This design was run with modified .lib files in place of the original ASAP7 PDK's. Gate delays, capacitances and power were changed (see the excerpt below), so these are not the results of the original ASAP7. The PDK's .lef, .gds and wire RC files are unchanged.

--- config.mk ---
export PLATFORM = asap7
export DESIGN_NAME = dmem_arbiter
export DESIGN_NICKNAME = d
export VERILOG_FILES = /design/src/rtl/dmem_arbiter.sv
export SDC_FILE = /design/constraint.sdc
export NUM_CORES = 1
export LEC_CHECK = 0
export BUFFER_PORTS_ARGS = -buffer_cell BUFx2_ASAP7_75t_R
export CAP_MARGIN = 20
export CORE_MARGIN = 1.5
export CORE_UTILIZATION = 35
export CORNER = WC
export CTS_CLUSTER_DIAMETER = 20
export DETAILED_ROUTE_END_ITERATION = 10
export GPL_ROUTABILITY_DRIVEN = 0
export PLACE_DENSITY_LB_ADDON = 0.2
export SLEW_MARGIN = 20
export SYNTH_ARGS = -nofsm -noshare
export SYNTH_HDL_FRONTEND = slang
export SYNTH_SLANG_ARGS = --single-unit
export TNS_END_PERCENT = 1
export WC_NLDM_LIB_FILES = /design/modified/asap7sc7p5t_AO_RVT_SS_nldm_211120.lib /design/modified/asap7sc7p5t_INVBUF_RVT_SS_nldm_220122.lib /design/modified/asap7sc7p5t_OA_RVT_SS_nldm_211120.lib /design/modified/asap7sc7p5t_SIMPLE_RVT_SS_nldm_211120.lib /design/modified/asap7sc7p5t_SEQ_RVT_SS_nldm_220123.lib
--- constraint.sdc ---
# times in ps, capacitances in fF
create_clock -name clk -period 2170 [get_ports clk]
set_input_delay 325.5 -clock clk [delete_from_list [all_inputs] [get_ports clk]]
set_output_delay 325.5 -clock clk [all_outputs]
set_load 5 [all_outputs]
--- src/rtl/dmem_arbiter.sv ---
// Round-robin two-master arbiter and one-cycle access sequencer for the data memory.
// Define DMEM_ARB_CHECK_EN to reject misaligned or out-of-range accesses with err.
module dmem_arbiter #(
    parameter int MEM_BYTES = 128,
    parameter int ADDR_W    = 32
) (
    input  logic              clk,
    input  logic              rst,
    input  logic              m0_req,
    input  logic              m0_we,
    input  logic [ADDR_W-1:0] m0_addr,
    input  logic [31:0]       m0_wdata,
    output logic              m0_gnt,
    output logic              m0_done,
    input  logic              m1_req,
    input  logic              m1_we,
    input  logic [ADDR_W-1:0] m1_addr,
    input  logic [31:0]       m1_wdata,
    output logic              m1_gnt,
    output logic              m1_done,
    output logic [31:0]       rdata,
    output logic              err,
    output logic [ADDR_W-1:0] mem_address,
    output logic [31:0]       mem_writeData,
    output logic              mem_memWrite,
    output logic              mem_memRead,
    input  logic [31:0]       mem_readData,
    output logic              busy
);

    typedef enum logic [1:0] {IDLE, ACCESS, DONE} state_t;

    if (MEM_BYTES < 4 || (MEM_BYTES % 4) != 0) begin : g_param_chk
        $error("dmem_arbiter: MEM_BYTES must be a positive multiple of 4");
    end

    state_t            state_q, state_d;
    logic              rr_q, rr_d;
    logic              win_q, win_d;
    logic              we_q, we_d;
    logic              m0_gnt_q, m0_gnt_d;
    logic              m1_gnt_q, m1_gnt_d;
    logic              m0_done_q, m0_done_d;
    logic              m1_done_q, m1_done_d;
    logic              rd_q, rd_d;
    logic              wr_q, wr_d;
    logic              busy_q, busy_d;
    logic [31:0]       rdata_q, rdata_d;
    logic [ADDR_W-1:0] addr_q, addr_d;
    logic [31:0]       wdata_q, wdata_d;

    logic              pick;
    logic              sel_we;
    logic [ADDR_W-1:0] sel_addr;

`ifdef DMEM_ARB_CHECK_EN
    localparam logic [ADDR_W-1:0] LAST_WORD = ADDR_W'(MEM_BYTES - 4);
    logic bad_q, bad_d;
    logic err_q, err_d;
    logic sel_bad;
    assign sel_bad = (sel_addr[1:0] != 2'b00) || (sel_addr > LAST_WORD);
    assign err = err_q;
`else
    assign err = 1'b0;
`endif

    // Contention goes to rr_q; a lone requester always wins.
    assign pick     = (m0_req && m1_req) ? rr_q : m1_req;
    assign sel_we   = pick ? m1_we : m0_we;
    assign sel_addr = pick ? m1_addr : m0_addr;

    always_comb begin
        state_d   = state_q;
        rr_d      = rr_q;
        win_d     = win_q;
        we_d      = we_q;
        addr_d    = addr_q;
        wdata_d   = wdata_q;
        rdata_d   = rdata_q;
        busy_d    = busy_q;
        m0_gnt_d  = 1'b0;
        m1_gnt_d  = 1'b0;
        m0_done_d = 1'b0;
        m1_done_d = 1'b0;
        rd_d      = 1'b0;
        wr_d      = 1'b0;
`ifdef DMEM_ARB_CHECK_EN
        bad_d     = bad_q;
        err_d     = 1'b0;
`endif
        unique case (state_q)
            IDLE: begin
                if (m0_req || m1_req) begin
                    win_d    = pick;
                    rr_d     = ~pick;
                    we_d     = sel_we;
                    addr_d   = sel_addr;
                    wdata_d  = pick ? m1_wdata : m0_wdata;
                    m0_gnt_d = ~pick;
                    m1_gnt_d = pick;
                    busy_d   = 1'b1;
                    state_d  = ACCESS;
`ifdef DMEM_ARB_CHECK_EN
                    bad_d    = sel_bad;
                    wr_d     = sel_we & ~sel_bad;
                    rd_d     = ~sel_we & ~sel_bad;
`else
                    wr_d     = sel_we;
                    rd_d     = ~sel_we;
`endif
                end
            end
            ACCESS: begin
                m0_done_d = ~win_q;
                m1_done_d = win_q;
                state_d   = DONE;
`ifdef DMEM_ARB_CHECK_EN
                if (bad_q) begin
                    rdata_d = '0;
                    err_d   = 1'b1;
                end else if (!we_q) begin
                    rdata_d = mem_readData;
                end
`else
                if (!we_q) begin
                    rdata_d = mem_readData;
                end
`endif
            end
            DONE: begin
                busy_d  = 1'b0;
                state_d = IDLE;
            end
            default: begin
                busy_d  = 1'b0;
                state_d = IDLE;
            end
        endcase
    end

    always_ff @(posedge clk or posedge rst) begin
        if (rst) begin
            state_q   <= IDLE;
            rr_q      <= 1'b0;
            win_q     <= 1'b0;
            we_q      <= 1'b0;
            addr_q    <= '0;
            wdata_q   <= '0;
            rdata_q   <= '0;
            busy_q    <= 1'b0;
            m0_gnt_q  <= 1'b0;
            m1_gnt_q  <= 1'b0;
            m0_done_q <= 1'b0;
            m1_done_q <= 1'b0;
            rd_q      <= 1'b0;
            wr_q      <= 1'b0;
`ifdef DMEM_ARB_CHECK_EN
            bad_q     <= 1'b0;
            err_q     <= 1'b0;
`endif
        end else begin
            state_q   <= state_d;
            rr_q      <= rr_d;
            win_q     <= win_d;
            we_q      <= we_d;
            addr_q    <= addr_d;
            wdata_q   <= wdata_d;
            rdata_q   <= rdata_d;
            busy_q    <= busy_d;
            m0_gnt_q  <= m0_gnt_d;
            m1_gnt_q  <= m1_gnt_d;
            m0_done_q <= m0_done_d;
            m1_done_q <= m1_done_d;
            rd_q      <= rd_d;
            wr_q      <= wr_d;
`ifdef DMEM_ARB_CHECK_EN
            bad_q     <= bad_d;
            err_q     <= err_d;
`endif
        end
    end

    assign m0_gnt        = m0_gnt_q;
    assign m1_gnt        = m1_gnt_q;
    assign m0_done       = m0_done_q;
    assign m1_done       = m1_done_q;
    assign rdata         = rdata_q;
    assign mem_address   = addr_q;
    assign mem_writeData = wdata_q;
    assign mem_memWrite  = wr_q;
    assign mem_memRead   = rd_q;
    assign busy          = busy_q;

endmodule

--- asap7_excerpts/config.mk ---
# From asap7/config.mk (excerpt)
# A value set with ?= is a default, which the design's own settings replace.
export DONT_USE_CELLS          = *x1p*_ASAP7* *xp*_ASAP7*
export DONT_USE_CELLS          += SDF* ICG*
export IO_PLACER_H             ?= M4
export IO_PLACER_V             ?= M5
export MIN_ROUTING_LAYER       ?= M2
export MIN_CLK_ROUTING_LAYER   ?= M4
export MAX_ROUTING_LAYER       ?= M7
--- asap7_excerpts/tech.lef ---
# From asap7/lef/asap7_tech_1x_201209.lef (excerpt)
LAYER M1
  TYPE ROUTING ;
  DIRECTION VERTICAL ;
  PITCH 0.036 ;
  WIDTH 0.018 ;
END M1
LAYER M2
  TYPE ROUTING ;
  DIRECTION HORIZONTAL ;
  WIDTH 0.018 ;
  PITCH 0.045 0.036 ;
END M2
LAYER M3
  TYPE ROUTING ;
  DIRECTION VERTICAL ;
  PITCH 0.036 ;
  WIDTH 0.018 ;
END M3
LAYER M4
  TYPE ROUTING ;
  DIRECTION HORIZONTAL ;
  PITCH 0.048 ;
  WIDTH 0.024 ;
END M4
LAYER M5
  TYPE ROUTING ;
  DIRECTION VERTICAL ;
  PITCH 0.048 ;
  WIDTH 0.024 ;
END M5
LAYER M6
  TYPE ROUTING ;
  DIRECTION HORIZONTAL ;
  PITCH 0.064 ;
  WIDTH 0.032 ;
END M6
LAYER M7
  TYPE ROUTING ;
  DIRECTION VERTICAL ;
  PITCH 0.064 ;
  WIDTH 0.032 ;
  TYPE ROUTING ;
  DIRECTION VERTICAL ;
END M7
# From asap7/lef/asap7sc7p5t_28_R_1x_220121a.lef (excerpt)
SITE asap7sc7p5t
  CLASS CORE ;
  SIZE 0.054 BY 0.270 ;
END asap7sc7p5t
--- asap7_excerpts/setRC.tcl ---
# From asap7/setRC.tcl (excerpt)
# Resistance in kohm and capacitance in fF, per um of wire. Final timing uses extracted values instead.
set_layer_rc -layer M2 -resistance 4.62311E-02 -capacitance 1.84542E-01
set_layer_rc -layer M3 -resistance 3.63251E-02 -capacitance 1.53955E-01
set_layer_rc -layer M4 -resistance 2.03083E-02 -capacitance 1.89434E-01
set_layer_rc -layer M5 -resistance 1.93005E-02 -capacitance 1.71593E-01
set_layer_rc -layer M6 -resistance 1.18619E-02 -capacitance 1.76146E-01
set_layer_rc -layer M7 -resistance 1.25311E-02 -capacitance 1.47030E-01
set_wire_rc -signal -resistance 3.23151E-02 -capacitance 1.73323E-01
set_wire_rc -clock -resistance 5.13971E-02 -capacitance 1.44549E-01
--- asap7_excerpts/modified/cells.lib ---
/* modified .lib: these are not the original PDK's values */
/* Excerpt of the modified library that the flow read. Cells: for some kinds of gate, the type with
   the most total area after synthesis of run 1. Some cells of the worst setup path after synthesis
   of run 1 are included. Some of that path's arcs have their delay table, with only the index
   points near the path's slews and loads. Where several tables fit an arc's edges, the slowest sets
   its delay; tables that set no delay on this path are left out. The other tables are samples, cut
   to their first index points. All files have the units and conditions of the first. Everything
   else is left out. */
/* /design/modified/asap7sc7p5t_AO_RVT_SS_nldm_211120.lib (modified) */
library (asap7sc7p5t_AO_RVT_SS_nldm_211120) {
  delay_model : table_lookup;
  capacitive_load_unit (1,ff);
  leakage_power_unit : "1pW";
  time_unit : "1ps";
  voltage_unit : "1V";
  nom_voltage : 0.63;
  lu_table_template (delay_template_7x7_x1) {
    variable_1 : input_net_transition;
    variable_2 : total_output_net_capacitance;
  }
  power_lut_template (power_template_7x7_x1) {
    variable_1 : input_transition_time;
    variable_2 : total_output_net_capacitance;
  }
  cell (AO222x2_ASAP7_75t_R) {
    area : 0.17496;
    leakage_power () {
      value : 5074.97;
    }
    pin (Y) {
      direction : output;
      function : "(A1 * A2) + (B1 * B2) + (C1 * C2)";
      timing () {
        related_pin : "A2";
        timing_sense : positive_unate;
        timing_type : combinational;
        when : "(A1 * B1 * !B2 * C1 * !C2)";
        cell_fall (delay_template_7x7_x1) {
          index_1 ("5, 10, 20, 40");
          index_2 ("1.44, 2.88");
          values ( \
            "87.7671, 96.9809", \
            "89.6129, 98.8513", \
            "92.7316, 101.95", \
            "97.8669, 107.087" \
          );
        }
      }
      internal_power () {
        related_pin : "C2";
        when : "(!A1 * !A2 * !B1 * !B2 * C1)";
        rise_power (power_template_7x7_x1) {
          index_1 ("5, 10, 20");
          index_2 ("1.44, 2.88");
          values ( \
            "0.169332, 0.175229", \
            "0.168014, 0.174018", \
            "0.164953, 0.17075" \
          );
        }
      }
    }
    pin (A1) {
      direction : input;
      capacitance : 0.526108;
    }
    pin (A2) {
      direction : input;
      capacitance : 0.495084;
    }
    pin (B1) {
      direction : input;
      capacitance : 0.522913;
    }
    pin (B2) {
      direction : input;
      capacitance : 0.478652;
    }
    pin (C1) {
      direction : input;
      capacitance : 0.569345;
    }
    pin (C2) {
      direction : input;
      capacitance : 0.524241;
    }
  }
}
/* /design/modified/asap7sc7p5t_INVBUF_RVT_SS_nldm_220122.lib (modified) */
library (asap7sc7p5t_INVBUF_RVT_SS_nldm_211120) {
  lu_table_template (delay_template_7x7_x1) {
    variable_1 : input_net_transition;
    variable_2 : total_output_net_capacitance;
  }
  power_lut_template (power_template_7x7_x1) {
    variable_1 : input_transition_time;
    variable_2 : total_output_net_capacitance;
  }
  cell (BUFx12f_ASAP7_75t_R) {
    area : 0.26244;
    pin (Y) {
      direction : output;
      function : "A";
      timing () {
        related_pin : "A";
        timing_sense : positive_unate;
        timing_type : combinational;
        cell_fall (delay_template_7x7_x1) {
          index_1 ("10, 20, 40, 80, 160");
          index_2 ("5.76, 11.52, 23.04");
          values ( \
            "34.1681, 38.8185, 46.6806", \
            "38.9395, 43.6037, 51.3806", \
            "48.113, 52.8843, 60.7106", \
            "61.4623, 66.4897, 74.6959", \
            "79.1735, 84.7218, 93.4385" \
          );
        }
      }
    }
    pin (A) {
      direction : input;
      capacitance : 2.54567;
    }
  }
  cell (BUFx2_ASAP7_75t_R) {
    area : 0.0729;
    leakage_power () {
      value : 3960.39;
    }
    pin (Y) {
      direction : output;
      function : "A";
    }
    pin (A) {
      direction : input;
      capacitance : 0.592605;
    }
  }
  cell (INVx1_ASAP7_75t_R) {
    area : 0.04374;
    leakage_power () {
      value : 834.446;
    }
    pin (Y) {
      direction : output;
      function : "!A";
      internal_power () {
        related_pin : "A";
        rise_power (power_template_7x7_x1) {
          index_1 ("5, 10, 20");
          index_2 ("0.72, 1.44, 2.88");
          values ( \
            "0.0939608, 0.0954113, 0.0964425", \
            "0.0912748, 0.0933424, 0.0945578", \
            "0.0881972, 0.0896266, 0.0911498" \
          );
        }
      }
    }
    pin (A) {
      direction : input;
      capacitance : 0.862361;
    }
  }
  cell (INVx2_ASAP7_75t_R) {
    area : 0.05832;
    pin (Y) {
      direction : output;
      function : "!A";
      timing () {
        related_pin : "A";
        timing_sense : negative_unate;
        timing_type : combinational;
        cell_fall (delay_template_7x7_x1) {
          index_1 ("5, 10");
          index_2 ("1.44, 2.88");
          values ( \
            "8.87213, 12.9656", \
            "10.9776, 15.0808" \
          );
        }
      }
    }
    pin (A) {
      direction : input;
      capacitance : 1.65295;
    }
  }
}
/* /design/modified/asap7sc7p5t_OA_RVT_SS_nldm_211120.lib (modified) */
library (asap7sc7p5t_OA_RVT_SS_nldm_211120) {
  lu_table_template (delay_template_7x7_x1) {
    variable_1 : input_net_transition;
    variable_2 : total_output_net_capacitance;
  }
  cell (OA211x2_ASAP7_75t_R) {
    area : 0.11664;
    pin (Y) {
      direction : output;
      function : "(A1 * B * C) + (A2 * B * C)";
      timing () {
        related_pin : "A2";
        timing_sense : positive_unate;
        timing_type : combinational;
        cell_fall (delay_template_7x7_x1) {
          index_1 ("10, 20");
          index_2 ("2.88, 5.76, 11.52");
          values ( \
            "68.4691, 80.2717, 100.104", \
            "71.4359, 83.2921, 103.104" \
          );
        }
      }
    }
    pin (A1) {
      direction : input;
      capacitance : 0.606374;
    }
    pin (A2) {
      direction : input;
      capacitance : 0.64508;
    }
    pin (B) {
      direction : input;
      capacitance : 0.489022;
    }
    pin (C) {
      direction : input;
      capacitance : 0.502709;
    }
  }
  cell (OAI21x1_ASAP7_75t_R) {
    area : 0.11664;
    leakage_power () {
      value : 3551.13;
    }
    pin (Y) {
      direction : output;
      function : "(!A1 * !A2) + (!B)";
    }
    pin (A1) {
      direction : input;
      capacitance : 1.37784;
    }
    pin (A2) {
      direction : input;
      capacitance : 1.17165;
    }
    pin (B) {
      direction : input;
      capacitance : 1.56453;
    }
  }
}
/* /design/modified/asap7sc7p5t_SIMPLE_RVT_SS_nldm_211120.lib (modified) */
library (asap7sc7p5t_SIMPLE_RVT_SS_nldm_211120) {
  lu_table_template (delay_template_7x7_x1) {
    variable_1 : input_net_transition;
    variable_2 : total_output_net_capacitance;
  }
  cell (AND4x1_ASAP7_75t_R) {
    area : 0.10206;
    leakage_power () {
      value : 1756.92;
    }
    pin (Y) {
      direction : output;
      function : "(A * B * C * D)";
      timing () {
        related_pin : "A";
        timing_sense : positive_unate;
        timing_type : combinational;
        cell_rise (delay_template_7x7_x1) {
          index_1 ("5, 10, 20");
          index_2 ("0.72, 1.44, 2.88");
          values ( \
            "28.9952, 33.8159, 41.9966", \
            "29.7637, 34.5673, 42.6868", \
            "31.5004, 36.3082, 44.439" \
          );
        }
      }
    }
    pin (A) {
      direction : input;
      capacitance : 0.564122;
    }
    pin (B) {
      direction : input;
      capacitance : 0.52116;
    }
    pin (C) {
      direction : input;
      capacitance : 0.517455;
    }
    pin (D) {
      direction : input;
      capacitance : 0.537011;
    }
  }
  cell (NAND2x1_ASAP7_75t_R) {
    area : 0.08748;
    leakage_power () {
      value : 1223.88;
    }
    pin (Y) {
      direction : output;
      function : "(!A) + (!B)";
      timing () {
        related_pin : "A";
        timing_sense : negative_unate;
        timing_type : combinational;
        cell_rise (delay_template_7x7_x1) {
          index_1 ("5, 10, 20");
          index_2 ("0.72, 1.44");
          values ( \
            "18.2664, 24.0584", \
            "20.2728, 26.1146", \
            "24.5899, 30.3962" \
          );
        }
      }
    }
    pin (A) {
      direction : input;
      capacitance : 1.11913;
    }
    pin (B) {
      direction : input;
      capacitance : 1.11858;
    }
  }
  cell (OR2x2_ASAP7_75t_R) {
    area : 0.08748;
    leakage_power () {
      value : 2474.82;
    }
    pin (Y) {
      direction : output;
      function : "(A) + (B)";
      timing () {
        related_pin : "A";
        timing_sense : positive_unate;
        timing_type : combinational;
        cell_rise (delay_template_7x7_x1) {
          index_1 ("5, 10");
          index_2 ("1.44, 2.88");
          values ( \
            "27.8299, 33.4908", \
            "29.8389, 35.4944" \
          );
        }
      }
    }
    pin (A) {
      direction : input;
      capacitance : 0.496686;
    }
    pin (B) {
      direction : input;
      capacitance : 0.511162;
    }
  }
  cell (TIEHIx1_ASAP7_75t_R) {
    area : 0.04374;
    leakage_power () {
      value : 1.25266;
    }
    pin (H) {
      direction : output;
      function : "1";
    }
  }
}
/* /design/modified/asap7sc7p5t_SEQ_RVT_SS_nldm_220123.lib (modified) */
library (asap7sc7p5t_SEQ_RVT_SS_nldm_220123) {
  lu_table_template (delay_template_7x7) {
    variable_1 : input_net_transition;
    variable_2 : total_output_net_capacitance;
  }
  power_lut_template (passive_power_template_7x1) {
    variable_1 : input_transition_time;
  }
  cell (DFFASRHQNx1_ASAP7_75t_R) {
    area : 0.37908;
    leakage_power () {
      value : 4685.14;
    }
    pin (QN) {
      direction : output;
      function : "IQN";
      timing () {
        related_pin : "CLK";
        timing_sense : non_unate;
        timing_type : rising_edge;
        cell_rise (delay_template_7x7) {
          index_1 ("5, 10");
          index_2 ("0.72, 1.44");
          values ( \
            "54.296, 60.1502", \
            "55.6222, 61.487" \
          );
        }
      }
    }
    pin (CLK) {
      direction : input;
      capacitance : 0.581536;
      internal_power () {
        when : "(!D * !RESETN * !SETN * !QN)";
        rise_power (passive_power_template_7x1) {
          index_1 ("5, 10");
          values ( \
            "0.229249, 0.227552" \
          );
        }
      }
    }
    pin (D) {
      direction : input;
      capacitance : 0.707267;
    }
    pin (RESETN) {
      direction : input;
      capacitance : 0.943394;
    }
    pin (SETN) {
      direction : input;
      capacitance : 1.37539;
    }
    ff (IQN,IQNN) {
      clear : "!SETN";
      clocked_on : "CLK";
      next_state : "!D";
      preset : "!RESETN";
    }
  }
}
(results with the modified .lib)
# Word-level counts from Yosys, hierarchy flattened
# Index checks and enable logic that the tools add are counted.
[word_totals]
ff_bits = 108
input_bits = 166
word_cells = 45
[op_classes]
eq_ne = 2
n_mux = 18
bitwise = 5
n_reduce_logical = 6
[ops]
columns = ["operator", "count"]
rows = [
  ["32-bit 2-to-1 mux", 2],
  ["1-bit 2-to-1 mux", 13],
  ["2-bit AND reduction", 3],
  ["1-bit NOT", 5],
  ["2-bit one-hot mux with 2 select lines", 1],
  ["2-bit by 1-bit equality test with 1-bit output, second input constant", 1],
  ["2-bit logical NOT", 1],
  ["2-bit 2-to-1 mux", 1],
  ["2-bit inequality test, second input constant", 1],
  ["1-bit one-hot mux with 2 select lines", 1],
  ["1-bit logical AND", 1],
  ["1-bit logical OR", 1],
]

# Depth between registers and ports, before layout
# Gate-level depths: netlist of run 1.
[depth]
ltp_word = 6
ltp_mapped = 6
depth_no_buf = 5

# Worst setup path after synthesis of run 1
# OpenSTA, ideal clock, no wires.
[synth_timing]
kind = "input -> register"
startpoint = "input port m1_req"
endpoint = "register addr_q[31] (netlist: mem_address[31])"
setup_ps = 11.0
t_arrival_ps = 591.3
required_time_ps = 2159.0
path_slack_ps = 1567.7
path_stages = 5
n_path_buf = 2
path_cell_list = "INVx2 > OA211x2 > BUFx12f > BUFx12f > AO222x2"
[synth_via]
elab_chain_len = 3
elab_cells_between_ends = 5
classes_between = "mux (2); reduce/logical (3)"
[synth_rtl]
columns = ["item", "line_no", "rtl"]
rows = [
  ["start, declared", "15", "input logic m1_req,"],
  ["1-bit logical AND", "68", "assign pick = (m0_req && m1_req) ? rr_q : m1_req;"],
  ["1-bit 2-to-1 mux", "68", ""],
  ["32-bit 2-to-1 mux", "70", "assign sel_addr = pick ? m1_addr : m0_addr;"],
  ["end signal, assigned", "166", "addr_q <= addr_d;"],
  ["end, declared", "49", "logic [ADDR_W-1:0] addr_q, addr_d;"],
]
# Several ways; a longest one is shown, not always the timed one.
# A chain may end at the register's enable or synchronous reset.

# Worst setup path in the final report of run 1
[layout_timing]
startpoint = "input port m1_req"
endpoint = "register addr_q[27] (netlist: mem_address[27])"
# Same word-level chain as after synthesis.

# Cells and area after synthesis of run 1, for the excerpt's cell types
[synth_cell_usage]
columns = ["lib_cell", "count", "area_um2"]
rows = [
  ["DFFASRHQNx1", 108, 40.941],
  ["AO222x2", 64, 11.197],
  ["INVx1", 139, 6.080],
  ["AND4x1", 32, 3.266],
  ["BUFx2", 28, 2.041],
  ["BUFx12f", 5, 1.312],
  ["OAI21x1", 2, 0.233],
  ["NAND2x1", 2, 0.175],
  ["OA211x2", 1, 0.117],
  ["OR2x2", 1, 0.087],
  ["INVx2", 1, 0.058],
  ["TIEHIx1", 1, 0.044],
  ["other types (9)", 49, 5.409],
  ["total", 433, 70.961],
]

# Slew, load and delay along the worst setup path after synthesis of run 1
# OpenSTA, ideal clock, no wires.
[synth_path_start]
kind = "input -> register"
input_arrival_ps = 325.5
[synth_path_arcs]
columns = ["lib_cell", "pins", "edge_in_out", "input_slew_ps", "fanout", "load_cap_fF", "cell_delay_ps", "out_arrival_ps"]
rows = [
  ["INVx2", "A -> Y", "rise -> fall", 0.0, 2, 2.01, 8.4, 333.9],
  ["OA211x2", "A2 -> Y", "fall -> fall", 12.8, 3, 3.73, 72.8, 406.7],
  ["BUFx12f", "A -> Y", "fall -> fall", 43.9, 10, 13.14, 55.3, 462.0],
  ["BUFx12f", "A -> Y", "fall -> fall", 27.0, 10, 5.76, 42.1, 504.1],
  ["AO222x2", "A2 -> Y", "fall -> fall", 17.5, 1, 0.70, 87.2, 591.3],
]
[synth_capture]
t_arrival_ps = 591.3
required_time_ps = 2159.0
path_slack_ps = 1567.7

(results with the modified .lib)
==> metrics.txt, run 1 <==
Async SR Flop Fraction=between 90% and 100%; maximum number of pins on one net before global-route repair=70; Clock Skew=about 12 ps; worst voltage drop across the vdd grid=0.000678 V; DR vias=between 5000 and 6000; total clock buffers created by CTS=9; Ant. Diodes=0; via count of the first global-routing pass=~5700; nets=roughly 970; ratio of routed vias to standard cells=between 6 and 7; leakage dissipation=about 1.4 uW; clock transition at the registers of the reported paths=slightly below 80 ps; post-synthesis cell count=~430; die outline area=just under 300 sq um; data arrival at the endpoint of the critical path=between 800 and 900 ps; kind of launch point of the worst setup path=input pin; slew at the pin with the worst max-slew slack=roughly 240 ps; slowest cell delay on critical path=133 ps; post-layout min period=between 700 and 800 ps; number of sinks handled by clock tree synthesis=between 100 and 150; combined global-route utilization of all metal layers=about 8.2%; worst endpoint required time=approximately 2300 ps; worst-path cell chain=BUFx2 > INVx2 > OA211x2 > BUFx2 > BUFx6f > BUFx6f > AO222x2; initial core utilization=about 36%; CTS Root Buffer Type=BUFx4_ASAP7_75t_R; leading register cell type out of synthesis=DFFASRHQNx1_ASAP7_75t_R; number of buffers inserted by post-CTS setup repair=0; Netlist Area Pre-Place=71.0 sq um; height of the die=around 17 um; 1st-pass router iterations=3; number of top-level design ports=270; total wire length=roughly 2 mm; core area=~200 sq um; top-area cell type share of the netlist area=between 50% and 60%; number of register bits inferred by synthesis=~110; slew margin rel.=between 20% and 30%; x dimension of the die=~17 um; post-synthesis average cell area=~0.16 sq um; fraction of final layout cells sized beyond drive strength 1=46.5%; initial detailed-routing violation count=between 150 and 200; Slowest-stage cell, CP=OA211x2_ASAP7_75t_R; Setup TNS Final=0 ps; Setup Crit Path Kind=input pin to flip-flop; detailed-route wire length per cell=2.26 um; Cell variety after synth=21; type of the worst min-delay path=flip-flop to flip-flop; post-route DRC violation count=0; clock tree from TritonCTS=done; Synth area leader=DFFASRHQNx1_ASAP7_75t_R; insertion delay of the later-clocked pin in the worst-skew pair=between 100 and 150 ps; Antenna Violating Nets Remaining=0; final cycle utilization of the critical path=roughly 34%; post-synthesis sequential area ratio=slightly below 60%; maximum root-to-sink buffer count=2; highest net fanout along the worst path=29; count of warnings emitted by yosys=1; Std-Cell Rows=52; run status=completed; Port Buffers=around 270; final max-slew violation count=0; cts repair resizes=0; RSZ-0062 raised after global routing=false; Max Clock Freq=around 1400 MHz; dpl hpwl=about 1.6 mm; dominant cells by area after synthesis=DFFASRHQNx1_ASAP7_75t_R, AO222x2_ASAP7_75t_R, INVx1_ASAP7_75t_R, AOI21x1_ASAP7_75t_R, AND4x1_ASAP7_75t_R; count of hold buffers inserted by post-cts repair=0; synth-to-layout area growth=38.6%; count leader, synth=INVx1_ASAP7_75t_R; total overflow reported by the global router=0; Power per Cell Area=about 2900 mW/mm^2; first-pass GRT wire length=approximately 3.1 mm; # fillers=between 1000 and 1500; nature of the critical path endpoint=flip-flop; most used standard cells in the synthesized netlist=INVx1_ASAP7_75t_R, DFFASRHQNx1_ASAP7_75t_R, AO222x2_ASAP7_75t_R; Final Hold Fails=0; H-tree depth reported by CTS=3; final setup fails=0; maximum capacitance violations=0; worst hold slack=roughly 70 ps
per-stage QoR:
| stage | util [%] | power, uW | cells | area (sq um) | worst slack [ps] |
|---|---|---|---|---|---|
| floorplan | - | 222 | 540 | 75.6 | 1051 |
| global route | 49.3 | 299 | 909 | 98.4 | 1426 |
| CTS | 48.9 | 290 | 905 | 97.5 | 1444 |
| finish | 49.3 | 290 | 909 | 98.4 | 1438 |
| detailed placement | 48.1 | 261 | 889 | 95.9 | 1291 |
| global placement | 47.9 | 258 | 885 | 95.4 | 1303 |
where the power goes:
| part | switching (uW) | total [uW] | leakage [uW] | internal [uW] |
|---|---|---|---|---|
| combinational | 91.2 | 161 | 1.05 | 69.1 |
| clock | 19.9 | 29.7 | 0.0452 | 9.73 |
| sequential | 13.1 | 98.6 | 0.308 | 85.3 |
logic make-up after synthesis:
| logic type | share of synthesized area, % |
|---|---|
| compound gates | 22.5 |
| buf+inv | 13.6 |
| flops | 57.7 |
| other cells | 0.123 |
| simple gates | 6.06 |
worst paths after layout:
kind                            cells past startpoint  slack [ps]  startpoint                end
worst min register to register                      1          71    rdata[0]           rdata[0]
worst max-delay path                                7        1438      m1_req    mem_address[27]
max in group asynchronous                           5        1630         rst          rdata[26]
worst min-delay path                                1          71    rdata[0]           rdata[0]
min in group asynchronous                           2         244         rst  mem_writeData[18]
worst max register to register                      6        1534  state_q[1]    mem_address[27]
cell usage in the layout (no fill, tap or decap):
cell	synthesis	layout
BUFx2_ASAP7_75t_R	28	272
INVx1_ASAP7_75t_R	139	137
DFFASRHQNx1_ASAP7_75t_R	108	108
TIEHIx1_ASAP7_75t_R	1	108
AO222x2_ASAP7_75t_R	64	64
AOI21x1_ASAP7_75t_R	35	35
AND4x1_ASAP7_75t_R	32	32
BUFx4_ASAP7_75t_R	0	9
BUFx6f_ASAP7_75t_R	0	5
AND2x2_ASAP7_75t_R	4	4
BUFx3_ASAP7_75t_R	2	4
INVx2_ASAP7_75t_R	1	3
AND3x1_ASAP7_75t_R	3	3
INVx4_ASAP7_75t_R	0	3
NAND2x1_ASAP7_75t_R	2	2
OAI21x1_ASAP7_75t_R	2	2
INVx5_ASAP7_75t_R	0	2
NAND3x1_ASAP7_75t_R	1	1
OA211x2_ASAP7_75t_R	1	1
AO21x1_ASAP7_75t_R	1	1
OA21x2_ASAP7_75t_R	1	1
AOI22x1_ASAP7_75t_R	1	1
OR2x2_ASAP7_75t_R	1	1
INVx3_ASAP7_75t_R	0	1
TIELOx1_ASAP7_75t_R	1	1
BUFx4f_ASAP7_75t_R	0	1
BUFx12f_ASAP7_75t_R	5	1
BUFx16f_ASAP7_75t_R	0	1
BUFx5_ASAP7_75t_R	0	1
area by class of cell:
cell class | instances | area [sq um] | area share [%]
Clock buffer | 10 | 1.04 | 1.05
Sequential cell | 108 | 40.9 | 41.6
Clock inverter | 6 | 0.525 | 0.534
Multi-Input combinational cell | 148 | 20.3 | 20.6
Inverter | 140 | 6.18 | 6.29
Tap cell | 104 | 3.03 | 3.08
Tie cell | 109 | 4.77 | 4.85
Timing Repair Buffer | 284 | 21.6 | 22.0
layer usage:
metal | part of all wire (%) | wire length [um] | global-route usage, %
M7 | 0 | 0 | 0
M3 | 40 | 814 | 13.1
M4 | 16 | 336 | 5.95
M2 | 36 | 749 | 18.0
M5 | 7.5 | 155 | 4.30
M6 | 0 | 0 | 0
worst max-delay path, delay by kind of cell:
kind	cells	cell delay, ps
buffers and inverters	5	321
AO/OA/AOI/OAI	2	195
registers in the layout, indices dropped and copies added, names as in the netlist:
| register | flops |
|---|---|
| mem_address | 32 |
| mem_writeData | 32 |
| rdata | 32 |
| state_q | 2 |
| busy | 1 |
| m0_done | 1 |
| m0_gnt | 1 |
| m1_done | 1 |
| m1_gnt | 1 |
| mem_memRead | 1 |
| mem_memWrite | 1 |
| rr_q | 1 |
| we_q | 1 |
| win_q | 1 |
Note: power is estimated with default switching activity, not from simulation.
==> run 2, diff against run 1 <==
--- a/config.mk
+++ b/config.mk
@@ -5,6 +5,7 @@
 export SDC_FILE = /design/constraint.sdc
 export NUM_CORES = 1
 export LEC_CHECK = 0
+export ABC_AREA = 1
 export BUFFER_PORTS_ARGS = -buffer_cell BUFx2_ASAP7_75t_R
 export CAP_MARGIN = 20
 export CORE_MARGIN = 1.5
==> constraint.sdc (replaced) <==
# times in ps, capacitances in fF
create_clock -name clk -period 590 [get_ports clk]
set_input_delay 88.5 -clock clk [delete_from_list [all_inputs] [get_ports clk]]
set_output_delay 88.5 -clock clk [all_outputs]
set_load 5 [all_outputs]
(results with the modified .lib)
==> metrics.txt, run 2 <==
run status=completed; DR vias=8291 (+41%); dominant combinational cell family by area after synthesis=simple AND/OR/NAND/NOR gates; maximum root-to-sink buffer count=2 (unchanged); slew margin rel.=25.4% (+0.99 points); nets=1480 (+53%); post-synthesis cell count=810 (+87%); number of sinks handled by clock tree synthesis=108 (unchanged); Async SR Flop Fraction=100% (unchanged); worst voltage drop across the vdd grid=0.00294 V (+330%); initial core utilization=35.6% (+0.040 points); adder-cell share of the synthesized area=0% (unchanged); height of the die=20.0 um (+16%); slew at the pin with the worst max-slew slack=239 ps (-3.18 ps); synth-to-layout area growth=35.9%; final setup fails=0 (unchanged); most used standard cells in the synthesized netlist=INVx1_ASAP7_75t_R, DFFASRHQNx1_ASAP7_75t_R, AND2x2_ASAP7_75t_R; final max-slew violation count=0 (unchanged); RSZ-0062 raised after global routing=false; length of routed M4 wiring=331 um (-1.5%); highest net fanout along the worst path=25 (-14%); most common cell after layout, fill and taps aside=BUFx2_ASAP7_75t_R; type of the worst min-delay path=input pin to flip-flop; 1st-pass router iterations=4 (+1); Std-Cell Rows=62 (+19%); count of warnings emitted by yosys=1 (unchanged); detailed-route wire length per cell=1.89 um (-16%); CP delay by family, top=buffers and inverters; die outline area=400 sq um (+35%); worst-path cell chain=AND2x2 > INVx6 > BUFx6f > OAI21x1 > AND2x2 > NAND2x2 > BUFx2; Max Clock Freq=2020 MHz; slack of the worst reg-to-reg path=95 ps (-1438 ps); first-pass GRT wire length=4.21 mm (+34%); Tot Pwr=1400 uW (+380%); number of register bits inferred by synthesis=108 (unchanged); count of buffer and inverter cells on the critical path=3 (-2); count leader, synth=INVx1_ASAP7_75t_R; via count of the first global-routing pass=7631 (+35%); combined global-route utilization of all metal layers=8.21% (-0.019 points); number of buffers inserted by post-CTS setup repair=0 (unchanged); maximum number of pins on one net before global-route repair=70 (unchanged); post-route design area=137 sq um (+40%); core area=284 sq um (+42%); clock transition at the registers of the reported paths=81 ps (+2 ps); Port Buffers=268 (unchanged); total clock buffers created by CTS=9 (unchanged); M3 Wirelength=1.19 mm (+46%); worst hold slack=7.62 ps (-63.8 ps); Setup TNS Final=0 ps (unchanged); data arrival at the endpoint of the critical path=623 ps (-226 ps); initial detailed-routing violation count=238 (+50%); Clock Skew=14.0 ps (+2.19 ps); basic-gate share of the synthesized area counting and, or, nand and nor cells=31.1% (+25 points); fraction of final layout cells sized beyond drive strength 1=49.2% (+2.7 points); post-synthesis average cell area=0.125 sq um (-24%); H-tree depth reported by CTS=3 (unchanged); total routed wire length on the M2 layer=1.04 mm (+39%); x dimension of the die=20.0 um (+16%); dpl hpwl=1.94 mm (+21%); total overflow reported by the global router=0 (unchanged); maximum capacitance violations=0 (unchanged); Final Hold Fails=0 (unchanged); total wire length=2.73 mm (+33%); Cell variety after synth=25 (+19%); dpl ws=120 ps (-1171 ps); worst endpoint required time=718 ps (-1568 ps); cell seen most often among critical-path stages=AND2x2_ASAP7_75t_R; worst setup slack after layout=95.2 ps (-1343 ps); post-route DRC violation count=0 (unchanged); leakage dissipation=2.09 uW (+49%); number of top-level design ports=270 (unchanged); clock tree from TritonCTS=done; insertion delay of the later-clocked pin in the worst-skew pair=150 ps (+4 ps); nature of the critical path endpoint=flip-flop; Ant. Diodes=0 (unchanged); Slowest-stage cell, CP=BUFx6f_ASAP7_75t_R; final cycle utilization of the critical path=~84%; area of placed instances=124 sq um (+30%); Power per Cell Area=10200 mW/mm^2 (+250%); Synth area leader=DFFASRHQNx1_ASAP7_75t_R; kind of launch point of the worst setup path=flip-flop; slowest cell delay on critical path=106 ps (-27 ps); CTS Root Buffer Type=BUFx4_ASAP7_75t_R; ratio of routed vias to standard cells=5.75 (-11%); Antenna Violating Nets Remaining=0 (unchanged); Netlist Area Pre-Place=101 sq um (+43%); leading register cell type out of synthesis=DFFASRHQNx1_ASAP7_75t_R; Setup Crit Path Kind=flip-flop to flip-flop; post-synthesis sequential area ratio=40.5% (-17 points); most used cells in the layout excluding fill and tap cells=BUFx2_ASAP7_75t_R, INVx1_ASAP7_75t_R, DFFASRHQNx1_ASAP7_75t_R, TIEHIx1_ASAP7_75t_R, AND2x2_ASAP7_75t_R; dominant cells by area after synthesis=DFFASRHQNx1_ASAP7_75t_R, NAND2x2_ASAP7_75t_R, INVx1_ASAP7_75t_R, OAI21x1_ASAP7_75t_R, AND4x1_ASAP7_75t_R; top-area cell type share of the netlist area=40.5% (-17 points); area fraction in compound gates after synthesis=10.7% (-12 points); post-layout min period=495 ps; xor-xnor portion of the synthesized cell area=0% (unchanged)
run 2: path summary, 6_finish.rpt:
check,depth (start not counted),end,start
hold / removal,5,mem_writeData[19],m1_wdata[19]
setup reg to reg,7,mem_writeData[17],state_q[1]
min in group asynchronous,2,rdata[17],rst
hold reg to reg,1,m0_done,win_q
setup / recovery,7,mem_writeData[17],state_q[1]
max in group asynchronous,3,mem_writeData[24],rst
run 2: area by class of cell:
cell class,instances,area [sq um]
fillers,1628,146
clock buffers,10,0.991
repair buffers,443,33.1
clock inverters,6,0.554
flip-flops and latches,108,40.9
well taps,124,3.62
inverters,238,11.3
tie cells,109,4.77
multi-input cells,405,42.2
run 2: kinds of logic (layout without fill, tap and decap cells):
family / Yosys count / count (layout)
compound gates: 101 / 101
buf+inv: 295 / 697
flops: 108 / 108
other cells: 2 / 109
simple gates: 304 / 304
run 2: per-layer routing:
metal | vias to the layer above | part of all wire (%) | global-route usage [%]
M1 | 3334 | - | -
M2 | 4311 | 38 | 18.8
M3 | 513 | 44 | 14.9
M4 | 131 | 12 | 3.70
M5 | 2 | 5.8 | 3.16
M6 | 0 | 0 | 0
M7 | - | 0 | 0
run 2: worst min-delay path, cell delays in order:
cell and delay [ps]:
BUFx2_ASAP7_75t_R 32, AND4x1_ASAP7_75t_R 19, INVx1_ASAP7_75t_R 10, AND2x2_ASAP7_75t_R 22, NAND2x2_ASAP7_75t_R 12
run 2: metrics by stage:
stage | util, % | cells
after floorplan | - | 917
after global placement | 43.8 | 1268
after detailed placement | 43.8 | 1268
after CTS | 48.0 | 1427
after global routing | 48.4 | 1443
final | 48.4 | 1443
run 2: report_power, final:
part | switching, uW | internal, uW
registers | 46.8 | 310
logic | 546 | 383
clock network | 77.1 | 34.8
run 2: what timing repair did:
| item | in CTS | in global routing |
|---|---|---|
| gates resized for setup | 0 | 0 |
| hold endpoints to repair | 97 | 16 |
| hold buffers | 143 | 16 |
